==> src/rtl/wb_joiner_if.sv <==
// wb_joiner_if: valid/ready stream channel with a parameterised payload width
interface wb_joiner_if #(parameter int W = 32);
  logic [W-1:0] tdata;
  logic tvalid;
  logic tready;
  modport m (output tdata, output tvalid, input tready);
  modport s (input tdata, input tvalid, output tready);
endinterface

==> src/rtl/wb_joiner.sv <==
// wb_joiner: pairs in-order exwb records with ALU/BRU/System results into registered writeback beats
module wb_joiner #(
  parameter int XLEN = 32,
  parameter bit ZERO_X0 = 1'b1
) (
  input logic clk,
  input logic rst,
  wb_joiner_if.s exwb_axis_if,
  wb_joiner_if.s alu_axis_if,
  wb_joiner_if.s bru_axis_if,
  wb_joiner_if.s sys_axis_if,
  wb_joiner_if.m wbrf_axis_if,
  output logic redirect_vld,
  output logic [XLEN-1:0] redirect_pc,
  input logic invalidate
);
  typedef struct packed {
    logic sys_cmd_vld;
    logic bru_cmd_vld;
    logic alu_cmd_vld;
    logic [4:0] rd;
  } exwb_tdata_t;
  typedef struct packed {
    logic taken;
    logic [XLEN-1:0] target_pc;
    logic [XLEN-1:0] link_data;
  } bru_result_t;
  typedef struct packed {
    logic redirect;
    logic [XLEN-1:0] redirect_pc;
    logic [XLEN-1:0] rd_data;
  } sys_result_t;
  typedef struct packed {
    logic [XLEN-1:0] wdata;
    logic [4:0] rd;
    logic we;
  } wbrf_tdata_t;
  exwb_tdata_t head;
  bru_result_t b_buf, b_cur;
  sys_result_t s_buf, s_cur;
  wbrf_tdata_t out_d;
  logic [XLEN-1:0] a_buf, a_cur;
  logic en, fire, out_v, a_v, b_v, s_v, a_use, b_use, s_use, a_hs, b_hs, s_hs;
  // A unit result is usable either from its buffer or straight off the bus (bypass).
  always_comb begin
    head = exwb_axis_if.tdata;
    en = rst && !invalidate;
    a_cur = a_v ? a_buf : alu_axis_if.tdata;
    b_cur = b_v ? b_buf : bru_axis_if.tdata;
    s_cur = s_v ? s_buf : sys_axis_if.tdata;
    fire = en && exwb_axis_if.tvalid && (!out_v || wbrf_axis_if.tready)
      && (!head.alu_cmd_vld || a_v || alu_axis_if.tvalid)
      && (!head.bru_cmd_vld || b_v || bru_axis_if.tvalid)
      && (!head.sys_cmd_vld || s_v || sys_axis_if.tvalid);
    a_use = fire && head.alu_cmd_vld;
    b_use = fire && head.bru_cmd_vld;
    s_use = fire && head.sys_cmd_vld;
    alu_axis_if.tready = en && (!a_v || a_use);
    bru_axis_if.tready = en && (!b_v || b_use);
    sys_axis_if.tready = en && (!s_v || s_use);
    a_hs = alu_axis_if.tvalid && alu_axis_if.tready;
    b_hs = bru_axis_if.tvalid && bru_axis_if.tready;
    s_hs = sys_axis_if.tvalid && sys_axis_if.tready;
    exwb_axis_if.tready = fire;
    wbrf_axis_if.tvalid = out_v;
    wbrf_axis_if.tdata = out_d;
  end
  // A captured result stays buffered unless the same cycle's fire bypassed it.
  always_ff @(posedge clk or negedge rst)
    if (!rst) begin
      a_v <= 1'b0;
      b_v <= 1'b0;
      s_v <= 1'b0;
      a_buf <= '0;
      b_buf <= '0;
      s_buf <= '0;
      out_v <= 1'b0;
      out_d <= '0;
      redirect_vld <= 1'b0;
      redirect_pc <= '0;
    end else begin
      a_v <= en && (a_hs ? !(a_use && !a_v) : a_v && !a_use);
      b_v <= en && (b_hs ? !(b_use && !b_v) : b_v && !b_use);
      s_v <= en && (s_hs ? !(s_use && !s_v) : s_v && !s_use);
      if (a_hs) a_buf <= alu_axis_if.tdata;
      if (b_hs) b_buf <= bru_axis_if.tdata;
      if (s_hs) s_buf <= sys_axis_if.tdata;
      out_v <= en && (fire || (out_v && !wbrf_axis_if.tready));
      redirect_vld <= fire && ((head.bru_cmd_vld && b_cur.taken) || (head.sys_cmd_vld && s_cur.redirect));
      if (fire) begin
        out_d.wdata <= head.sys_cmd_vld ? s_cur.rd_data : head.bru_cmd_vld ? b_cur.link_data :
          head.alu_cmd_vld ? a_cur : '0;
        out_d.rd <= head.rd;
        out_d.we <= (head.alu_cmd_vld || head.bru_cmd_vld || head.sys_cmd_vld) && !(ZERO_X0 && head.rd == 5'd0);
        redirect_pc <= head.sys_cmd_vld ? s_cur.redirect_pc : b_cur.target_pc;
      end
    end
endmodule

==> src/flat_wrapper.sv <==
// flat-port wrapper written by rule: the top's interface ports become plain ports
module wb_joiner_flat 
#(
  parameter int XLEN = 32,
  parameter bit ZERO_X0 = 1'b1
)
  (clk, rst, redirect_vld, redirect_pc, invalidate, exwb_axis_if_tdata, exwb_axis_if_tvalid, exwb_axis_if_tready, alu_axis_if_tdata, alu_axis_if_tvalid, alu_axis_if_tready, bru_axis_if_tdata, bru_axis_if_tvalid, bru_axis_if_tready, sys_axis_if_tdata, sys_axis_if_tvalid, sys_axis_if_tready, wbrf_axis_if_tdata, wbrf_axis_if_tvalid, wbrf_axis_if_tready);
  wb_joiner_if #(.W(8)) exwb_axis_if_i ();
  wb_joiner_if #(.W((32))) alu_axis_if_i ();
  wb_joiner_if #(.W(2*(32)+1)) bru_axis_if_i ();
  wb_joiner_if #(.W(2*(32)+1)) sys_axis_if_i ();
  wb_joiner_if #(.W((32)+6)) wbrf_axis_if_i ();
  input logic clk;
  input logic rst;
  output logic redirect_vld;
  output logic [XLEN-1:0] redirect_pc;
  input logic invalidate;
  input wire logic [$bits(exwb_axis_if_i.tdata)-1:0] exwb_axis_if_tdata;
  input wire logic [$bits(exwb_axis_if_i.tvalid)-1:0] exwb_axis_if_tvalid;
  output wire logic [$bits(exwb_axis_if_i.tready)-1:0] exwb_axis_if_tready;
  input wire logic [$bits(alu_axis_if_i.tdata)-1:0] alu_axis_if_tdata;
  input wire logic [$bits(alu_axis_if_i.tvalid)-1:0] alu_axis_if_tvalid;
  output wire logic [$bits(alu_axis_if_i.tready)-1:0] alu_axis_if_tready;
  input wire logic [$bits(bru_axis_if_i.tdata)-1:0] bru_axis_if_tdata;
  input wire logic [$bits(bru_axis_if_i.tvalid)-1:0] bru_axis_if_tvalid;
  output wire logic [$bits(bru_axis_if_i.tready)-1:0] bru_axis_if_tready;
  input wire logic [$bits(sys_axis_if_i.tdata)-1:0] sys_axis_if_tdata;
  input wire logic [$bits(sys_axis_if_i.tvalid)-1:0] sys_axis_if_tvalid;
  output wire logic [$bits(sys_axis_if_i.tready)-1:0] sys_axis_if_tready;
  output wire logic [$bits(wbrf_axis_if_i.tdata)-1:0] wbrf_axis_if_tdata;
  output wire logic [$bits(wbrf_axis_if_i.tvalid)-1:0] wbrf_axis_if_tvalid;
  input wire logic [$bits(wbrf_axis_if_i.tready)-1:0] wbrf_axis_if_tready;
  assign exwb_axis_if_i.tdata = exwb_axis_if_tdata;
  assign exwb_axis_if_i.tvalid = exwb_axis_if_tvalid;
  assign exwb_axis_if_tready = exwb_axis_if_i.tready;
  assign alu_axis_if_i.tdata = alu_axis_if_tdata;
  assign alu_axis_if_i.tvalid = alu_axis_if_tvalid;
  assign alu_axis_if_tready = alu_axis_if_i.tready;
  assign bru_axis_if_i.tdata = bru_axis_if_tdata;
  assign bru_axis_if_i.tvalid = bru_axis_if_tvalid;
  assign bru_axis_if_tready = bru_axis_if_i.tready;
  assign sys_axis_if_i.tdata = sys_axis_if_tdata;
  assign sys_axis_if_i.tvalid = sys_axis_if_tvalid;
  assign sys_axis_if_tready = sys_axis_if_i.tready;
  assign wbrf_axis_if_tdata = wbrf_axis_if_i.tdata;
  assign wbrf_axis_if_tvalid = wbrf_axis_if_i.tvalid;
  assign wbrf_axis_if_i.tready = wbrf_axis_if_tready;
  wb_joiner #(.XLEN(XLEN), .ZERO_X0(ZERO_X0)) u_core (.clk(clk), .rst(rst), .exwb_axis_if(exwb_axis_if_i), .alu_axis_if(alu_axis_if_i), .bru_axis_if(bru_axis_if_i), .sys_axis_if(sys_axis_if_i), .wbrf_axis_if(wbrf_axis_if_i), .redirect_vld(redirect_vld), .redirect_pc(redirect_pc), .invalidate(invalidate));
endmodule
==> config.mk <==
export PLATFORM = ihp-sg13g2
export DESIGN_NAME = wb_joiner_flat
export DESIGN_NICKNAME = d
export VERILOG_FILES = /design/src/rtl/wb_joiner_if.sv /design/src/rtl/wb_joiner.sv /design/src/flat_wrapper.sv
export SDC_FILE = /design/constraint.sdc
export NUM_CORES = 1
export LEC_CHECK = 0
export ABC_AREA = 1
export ABC_CLOCK_PERIOD_IN_PS = 1300
export BUFFER_PORTS_ARGS = -buffer_cell sg13g2_buf_1
export CORE_MARGIN = 22
export CORE_UTILIZATION = 30
export DETAILED_ROUTE_END_ITERATION = 8
export PLACE_DENSITY = 0.57
export SLEW_MARGIN = 20
export SYNTH_ARGS = -nofsm -noshare
export SYNTH_HDL_FRONTEND = slang
export SYNTH_SLANG_ARGS = --single-unit
==> constraint.sdc <==
create_clock -name clk -period 1.3 [get_ports clk]
set_input_delay 0.325 -clock clk [delete_from_list [all_inputs] [get_ports clk]]
set_output_delay 0.325 -clock clk [all_outputs]
set_load 0.05 [all_outputs]
---- Word-level counts from Yosys, hierarchy flattened ----
Index checks and enable logic that the tools add are counted.
operators by class
  reductions and logical operators ........ 61
  multiplexer cells ....................... 10
operators with widths
  kind               count
  $mux 32            5
  $mux 65            2
  $logic_and 1x1->1  30
  $logic_not 1->1    16
  $logic_or 1x1->1   14
  $logic_not 5->1    1
  $mux 1             3
storage, ports and cells
  flip-flop bits (word level) ............. 237

---- Logic depth before layout (Yosys ltp) ----
Gate-level depths: netlist of run 1.
  word-level depth ........................ 13
  depth in mapped cells ................... 12
  depth with buffers taken out ............ 8

---- Worst setup path after synthesis of run 1 ----
OpenSTA, ideal clock, no wires.
  path kind ............................... input -> output
  start ................................... in exwb_axis_if_tdata[7]
  end ..................................... out bru_axis_if_tready
  stages on the path ...................... 6
  arrival time ............................ 1075 ps
  data required time ...................... 975 ps
  path buffers ............................ 1
  setup slack ............................. -100 ps
  cells stage by stage .................... buf_8 > inv_8 > nor3_1 > nor3_2 > nand3_1 > a21oi_1
on the way
  cells in the longest elaborated chain, start to end .. 7
RTL lines
  element                        RTL line            RTL
  start, declared                flat_wrapper.sv:18  input wire logic [$bits(exwb_axis_if_i.tdata)-1:0] exwb_axis_if_tdata;
  $logic_not 1->1                wb_joiner.sv:54     && (!head.sys_cmd_vld || s_v || sys_axis_if.tvalid);
  $logic_or 1x1->1 (2 in a row)  wb_joiner.sv:54
  $logic_and 1x1->1              wb_joiner.sv:54
  $logic_and 1x1->1              wb_joiner.sv:56     b_use = fire && head.bru_cmd_vld;
  $logic_or 1x1->1               wb_joiner.sv:59     bru_axis_if.tready = en && (!b_v || b_use);
  $logic_and 1x1->1              wb_joiner.sv:59
  end, declared                  flat_wrapper.sv:26  output wire logic [$bits(bru_axis_if_i.tready)-1:0] bru_axis_if_tready;
Every way passes these cells.

---- Worst setup path after layout of run 1 ----
  start ................................... in invalidate
  end ..................................... out alu_axis_if_tready
on the way
  cells in the longest elaborated chain, start to end .. 10
RTL lines
  element                         RTL line            RTL
  start, declared                 flat_wrapper.sv:17  input logic invalidate;
  $logic_not 1->1 *               wb_joiner.sv:47     en = rst && !invalidate;
  $logic_and 1x1->1 *             wb_joiner.sv:47
  $logic_and 1x1->1 (2 in a row)  wb_joiner.sv:51     fire = en && exwb_axis_if.tvalid && (!out_v || wbrf_axis_if.tready)
  $logic_and 1x1->1               wb_joiner.sv:52     && (!head.alu_cmd_vld || a_v || alu_axis_if.tvalid)
  $logic_and 1x1->1               wb_joiner.sv:53     && (!head.bru_cmd_vld || b_v || bru_axis_if.tvalid)
  $logic_and 1x1->1               wb_joiner.sv:54
  $logic_and 1x1->1               wb_joiner.sv:55     a_use = fire && head.alu_cmd_vld;
  $logic_or 1x1->1                wb_joiner.sv:58     alu_axis_if.tready = en && (!a_v || a_use);
  $logic_and 1x1->1 *             wb_joiner.sv:58
  end, declared                   flat_wrapper.sv:23  output wire logic [$bits(alu_axis_if_i.tready)-1:0] alu_axis_if_tready;
Mark *: on every way between the ends. The rest lies on a longest branch, timed or not.

==> flow_metrics.env, run 1 <==
export IMPL_total_grt_overflow=0
export IMPL_worst_pin_slew_ns=0.309
export IMPL_crit_path_max_fanout=4
export IMPL_min_from="alu_axis_if_tdata[18]"
export IMPL_insertedDiodeCount=0
export IMPL_synth_cell_types=26
export IMPL_ctsLongestPathBuffers=3
export IMPL_maxCapViolCount=0
export IMPL_critPathRequiredTime_ns=0.98
export IMPL_max_fanout_violation_count=0
export IMPL_tritoncts="done"
export IMPL_wl_metal2_mm=36.8
export IMPL_syn_avg_cell_area_um2=15.1
export IMPL_fin_skew_ns=0.00785
export IMPL_floorplan_initialDensity_pct=30.5
export IMPL_totalWireLength_mm=69.7
export IMPL_synth_warning_count=1
export IMPL_routabilityCongestion=0.547
export IMPL_synthToLayoutAreaGrowth_pct=32.9
export IMPL_cp_end_kind="output port"
export IMPL_cts_reportedPaths_clkPinSlew_ns=0.03
export IMPL_postLayoutSetupSlackWorst_ns=-0.279
export IMPL_floorplan_die_width_um=324
export IMPL_netlist_top_cells_count="nand2_1 (267), dfrbpq_1 (237), o21ai_1 (189)"
export IMPL_regToRegSetupSlack_ns=-0.12
export IMPL_tap_cell_count=0
export IMPL_final_min_period_over_clock_period_pct=121
export IMPL_core_rowCount=73
export IMPL_failed_checks="setup timing"
export IMPL_power_ir_vdd_worst_v=0.0126
export IMPL_fp_coreArea_um2=77200
export IMPL_first_global_vias=13100
export IMPL_syn_nets=1735
export IMPL_worst_skew_pair_late_latency_ns=0.27
export IMPL_detailroute_wirelength_metal3_mm=30.2
export IMPL_rsz0062_at_grt="true"
export IMPL_whs_path_depth=3
export IMPL_finish_net_count=2238
export IMPL_postRouteAntennaNets=0
export IMPL_timing_setup_critical_path_class="input port to output port"
export IMPL_timing_hold_violations_final=0
export IMPL_grt_usage_pct=8.46
export IMPL_grt_max_degree=9
export IMPL_floorplan_io_pins=254
export IMPL_vias=12700
export IMPL_numPortBuffers=253
export IMPL_min_path_type="input port to flip-flop"
export IMPL_fp_dieArea_um2=105000
export IMPL_yosys_area_top_type_share_pct=49.3
export IMPL_status="complete, but fails checks"
export IMPL_synthDominantAreaCellType="dfrbpq_1"
export IMPL_pre_cts_ws_ns=-0.496
export IMPL_total_instance_count_after_detailed_placement=1995
export IMPL_hold_path_end="u_core.a_buf[18]"
export IMPL_synthMostInstantiatedCell="nand2_1"
export IMPL_die_height_um=324
export IMPL_stdcell_count=2061
export IMPL_max_freq_mhz=633
export IMPL_fillerInstances=4837
export IMPL_finalMaxSlewViolations=0
export IMPL_initial_drt_pass_iterations=5
export IMPL_setup_viol=181
export IMPL_initial_antenna_violation_count=1
export IMPL_leading_register_cell_type_out_of_synthesis="dfrbpq_1"
export IMPL_grt_pass1_wl_mm=101
export IMPL_layout_drive_gt1_share_pct=22.3
export IMPL_worstSetupStartpointType="input port"
export IMPL_synth_seq_cells=237
export IMPL_post_layout_util_pct=40.5
export IMPL_drc=0
export IMPL_drt_iter0_drc=627
export IMPL_most_area_consuming_cells_after_synthesis="dfrbpq_1 (49%), nand2_1 (8.2%), nand4_1 (7.5%), o21ai_1 (7.3%), a21oi_1 (5.9%)"
export IMPL_post_synth_instance_area_um2=23500
export IMPL_syn_instance_count=1557
export IMPL_timing_rr_end="u_core.b_buf[42]"
export IMPL_power_leakage_nw=3090
export IMPL_power_density_nw_per_um2=753
export IMPL_ff2ff_path_depth=12
export IMPL_timing_final_crit_period_ns=1.58
export IMPL_cts_buffers_inserted=39
export IMPL_drt_wirelength_per_cell_um=33.8
export IMPL_place_detailed_hpwl_mm=56.6
export IMPL_cts_root_buf="buf_16"
export IMPL_cp_data_arrival_time_ns=1.25
export IMPL_numClockSinks=237
export IMPL_ys_seq_area_share_pct=49.3
export IMPL_dr_wl_metal4_mm=2.59
export IMPL_htree_levels=3
export IMPL_critical_path_reg2reg_startpoint="u_core.wbrf_axis_if.tvalid"
export IMPL_max_slew_margin_pct=87.7
export IMPL_vias_per_cell=6.17
-- layout make-up --
cell class	count	area (um^2)	share of cell area, %
inverter	143	800	2.56
multi-input combinational	1031	10200	32.6
timing repair buffer	608	6770	21.7
clock buffer	42	1880	6.02
sequential	237	11600	37.1
-- routing by layer --
metal / up-vias / global-route usage [%] / part of all wire [%]
Metal1: 6463 / - / -
Metal4: 2 / 0.395 / 3.7
Metal5: - / 0 / 0.0014
Metal2: 5935 / 21.0 / 53
Metal3: 320 / 13.3 / 43
-- power breakdown --
group / total [mW] / switching (mW) / internal [mW]
Clock: 7.05 / 2.40 / 4.65
Sequential: 12.3 / 0.579 / 11.8
Combinational: 4.17 / 2.66 / 1.50
Total: 23.6 / 5.64 / 17.9
-- placed cells by master (no fill, tap or decap), drive strengths merged --
cell / n
nor4: 1
nand2b: 18
nor3: 5
mux2: 36
a21o: 20
a22oi: 19
inv: 143
nand3: 18
dfrbpq: 237
buf: 650
o21ai: 189
a221oi: 1
nor2: 67
nand4: 162
a21oi: 153
nand2: 329
nor2b: 13
-- state kept, by name, summed over array words and instances (netlist names) --
name,flops
u_core.b_buf,65
u_core.s_buf,65
u_core.wbrf_axis_if.tdata,38
u_core.a_buf,32
u_core.redirect_pc,32
u_core.a_v,1
u_core.b_v,1
u_core.redirect_vld,1
u_core.s_v,1
u_core.wbrf_axis_if.tvalid,1
-- worst max path at each step --
stage | from | end | slack [ns] | depth (start not counted)
5_1_grt | u_core.wbrf_axis_if.tvalid | bru_axis_if_tready | -0.34 | 6
3_5_place_dp | rst | u_core.s_buf[9] | -0.50 | 12
3_3_place_gp | rst | u_core.a_buf[5] | -0.41 | 11
6_report | invalidate | alu_axis_if_tready | -0.28 | 9
4_1_cts | u_core.wbrf_axis_if.tvalid | alu_axis_if_tready | -0.24 | 7
2_1_floorplan | exwb_axis_if_tdata[7] | u_core.b_buf[44] | -0.02 | 12
-- worst max-delay path: stages --
cell,delay [ns]
buf_1,0.11
inv_2,0.05
nand3_1,0.09
nor3_2,0.15
nand3_1,0.14
buf_4,0.12
buf_8,0.08
a21oi_2,0.08
buf_8,0.11
-- timing repair --
item	in CTS	in global routing
endpoints found under the setup margin	198	239
cloned	0	0
pin swaps	27	8
setup buffers	15	16
gates resized for setup	110	161
hold buffers	0	0
-- through the flow --
stage / hold WS [ns] / setup TNS (ns) / cell area [um^2] / power, mW
final: 0.242 / -19.24 / 31300 / 23.6
after global routing: 0.199 / -31.84 / 31300 / 24.3
after CTS: 0.197 / -2.55 / 30300 / 23.4
after detailed placement: 0.277 / -97.81 / 27600 / 16.2
after global placement: 0.274 / -95.15 / 27500 / 16.2
after floorplan: 0.264 / -1.83 / 23600 / 14.7
-- kinds of logic after synthesis --
| kind of cell | synth area share (%) |
|---|---|
| simple gates | 22.8 |
| compound gates | 15.2 |
| buf+inv | 9.86 |
| flops | 49.3 |
| mux | 2.78 |
(Power assumes the default switching activity.)
==> run 2: changes to the inputs <==
Settings changed: ABC_AREA 1 to not set, PLACE_DENSITY 0.57 to 0.58, REMOVE_ABC_BUFFERS set to 1.
==> flow_metrics.env, run 2 <==
export IMPL_status="complete, but fails checks"
export IMPL_failed_checks="setup timing"
export IMPL_drt_iter0_drc=357
export IMPL_synth_warning_count=1
export IMPL_place_detailed_hpwl_mm=42.2
export IMPL_timing_rr_end="u_core.wbrf_axis_if.tdata[30]"
export IMPL_worst_skew_pair_late_latency_ns=0.31
export IMPL_launch_point_of_the_worst_path="rst"
export IMPL_grt_pass1_wl_mm=78.5
export IMPL_cts_buffers_inserted=39
export IMPL_gr_max_usage_layer="Metal2"
export IMPL_crit_path_max_fanout=4
export IMPL_cp_end_kind="output port"
export IMPL_floorplan_initialDensity_pct=30.2
export IMPL_most_area_consuming_cells_after_synthesis="dfrbpq_1 (55%), mux2_1 (25%), a21oi_1 (4.3%), nand2_1 (3.4%), o21ai_1 (2.9%)"
export IMPL_finish_net_count=1607
export IMPL_critical_path_reg2reg_startpoint="u_core.s_v"
export IMPL_max_freq_mhz=635
export IMPL_cts_reportedPaths_clkPinSlew_ns=0.02
export IMPL_worst_pin_slew_ns=0.286
export IMPL_max_slew_margin_pct=88.6
export IMPL_tritoncts="done"
export IMPL_finalMaxSlewViolations=0
export IMPL_postRouteAntennaNets=0
export IMPL_synthToLayoutAreaGrowth_pct=30.8
export IMPL_initial_drt_pass_iterations=5
export IMPL_netlist_top_cells_count="mux2_1 (297), dfrbpq_1 (237), a21oi_1 (101)"
export IMPL_die_height_um=310
export IMPL_timing_hold_violations_final=0
export IMPL_drc=0
export IMPL_setup_viol=134
export IMPL_layout_cells_most_common="buf_1"
export IMPL_yosys_area_top_type_share_pct=54.6
export IMPL_numClockSinks=237
export IMPL_floorplan_die_width_um=310
export IMPL_post_synth_instance_area_um2=21300
export IMPL_ctsLongestPathBuffers=3
export IMPL_power_density_nw_per_um2=814
export IMPL_layout_common_cells="buf_1 (363), mux2_1 (297), dfrbpq_1 (234), a21oi_1 (99), nand2_1 (99)"
export IMPL_capture_point_of_the_worst_path="sys_axis_if_tready"
export IMPL_leading_register_cell_type_out_of_synthesis="dfrbpq_1"
export IMPL_fp_dieArea_um2=96200
export IMPL_regToRegSetupSlack_ns=-0.25
export IMPL_critPathRequiredTime_ns=0.98
export IMPL_tap_cell_count=0
export IMPL_core_rowCount=70
export IMPL_max_fanout_violation_count=0
export IMPL_ff2ff_path_depth=15
export IMPL_htree_levels=3
export IMPL_power_ir_vdd_worst_v=0.00840
export IMPL_ys_seq_area_share_pct=54.6
export IMPL_grt_max_degree=9
export IMPL_insertedDiodeCount=0
export IMPL_final_min_period_over_clock_period_pct=121
export IMPL_cp_data_arrival_time_ns=1.25
export IMPL_hold_slack_ns=0.216
export IMPL_postLayoutSetupSlackWorst_ns=-0.275
export IMPL_cts_hold_buffers=0
export IMPL_first_global_vias=9955
export IMPL_fp_coreArea_um2=70400
export IMPL_grt_usage_pct=7.26
export IMPL_fillerInstances=4263
export IMPL_timing_final_crit_period_ns=1.57
export IMPL_syn_avg_cell_area_um2=21.7
export IMPL_routabilityCongestion=0.543
export IMPL_grt_util_metal3_pct=11.4
export IMPL_p_total_mw=22.6
export IMPL_fin_skew_ns=0.00951
export IMPL_initial_antenna_violation_count=0
export IMPL_synthDominantAreaCellType="dfrbpq_1"
export IMPL_cts_root_buf="buf_8"
export IMPL_totalWireLength_mm=54.3
export IMPL_floorplan_io_pins=254
export IMPL_worstSetupStartpointType="input port"
export IMPL_syn_instance_count=979
export IMPL_maxCapViolCount=0
export IMPL_grt_metal2_usage_pct=18.3
export IMPL_numPortBuffers=253
export IMPL_layout_drive_gt1_share_pct=12.9
export IMPL_rsz0062_at_grt="true"
export IMPL_gr_usage_metal4_pct=0.137
export IMPL_power_leakage_nw=2890
export IMPL_vias_per_cell=6.38
export IMPL_synthMostInstantiatedCell="mux2_1"
export IMPL_drt_wirelength_per_cell_um=38.0
export IMPL_min_path_type="input port to flip-flop"
export IMPL_timing_setup_critical_path_class="input port to output port"
export IMPL_synth_cell_types=25
export IMPL_total_grt_overflow=0
export IMPL_vias=9126
export IMPL_synth_seq_cells=237
## run 2: cell count changes in the layout (fill, tap and decap cells not counted), sizes merged, moves of 31 or more
cell,before,now
a221oi,1,32
o21ai,189,68
a21oi,153,104
nand2,329,100
buf,650,531
inv,143,5
nor2,67,3
nand4,162,3
mux2,36,297
## run 2: worst min path at each step
stage,start,to,depth (start not counted)
global placement,u_core.redirect_pc[23],u_core.redirect_pc[23],2
floorplan,u_core.s_buf[0],u_core.s_buf[0],1
CTS,alu_axis_if_tdata[15],u_core.a_buf[15],2
finish,alu_axis_if_tdata[15],u_core.a_buf[15],2
detailed placement,u_core.redirect_pc[23],u_core.redirect_pc[23],2
global route,alu_axis_if_tdata[15],u_core.a_buf[15],2
## run 2: critical path: stages
cell and delay (ns):
buf_1 0.07, buf_8 0.08, nor2b_2 0.10, and3_2 0.17
nand4_1 0.14, buf_2 0.13, a21oi_2 0.11, buf_8 0.12
## run 2: cell families (layout without fill, tap and decap cells)
kind of cell / after synthesis / after routing / share of synthesized area, %
AOI/OAI and AO/OA: 208 / 208 / 9.81
buffers and inverters: 85 / 536 / 4.57
DFF: 237 / 237 / 54.6
muxes: 297 / 297 / 25.3
and+or+nand+nor: 152 / 152 / 5.67
## run 2: layout make-up
| class | count | area [um^2] | area share, % |
|---|---|---|---|
| clock buffer | 42 | 1690 | 6.07 |
| inverter | 5 | 34.5 | 0.124 |
| multi-input combinational | 657 | 8710 | 31.3 |
| sequential | 237 | 11600 | 41.8 |
| timing repair buffer | 489 | 5760 | 20.7 |
## run 2: through the flow
stage,instances,setup TNS (ns),util [%],area [um^2],setup slack (ns)
finish,1430,-12.25,39.5,27800,-0.275
global route,1430,-24.24,39.5,27800,-0.379
CTS,1417,-13.55,38.5,27100,-0.336
detailed placement,1351,-100.22,34.8,24500,-0.601
global placement,1350,-100.79,34.8,24500,-0.438
floorplan,899,-550.59,-,20300,-3.85
## run 2: power breakdown
group	switching (mW)	internal, mW
clock network	2.25	4.13
registers	0.542	11.9
logic	2.10	1.66
## run 2: routing by layer
metal / wire length (um) / up-vias
Metal1: - / 4630
Metal5: 0 / -
Metal2: 29800 / 4313
Metal3: 23400 / 183
Metal4: 1090 / 0
## run 2: repair_timing
| action | 4_1_cts | 5_1_grt |
|---|---|---|
| setup endpoints to repair | 185 | 273 |
| gates resized for setup | 72 | 72 |
| pin swaps | 23 | 9 |
| setup buffers | 43 | 20 |
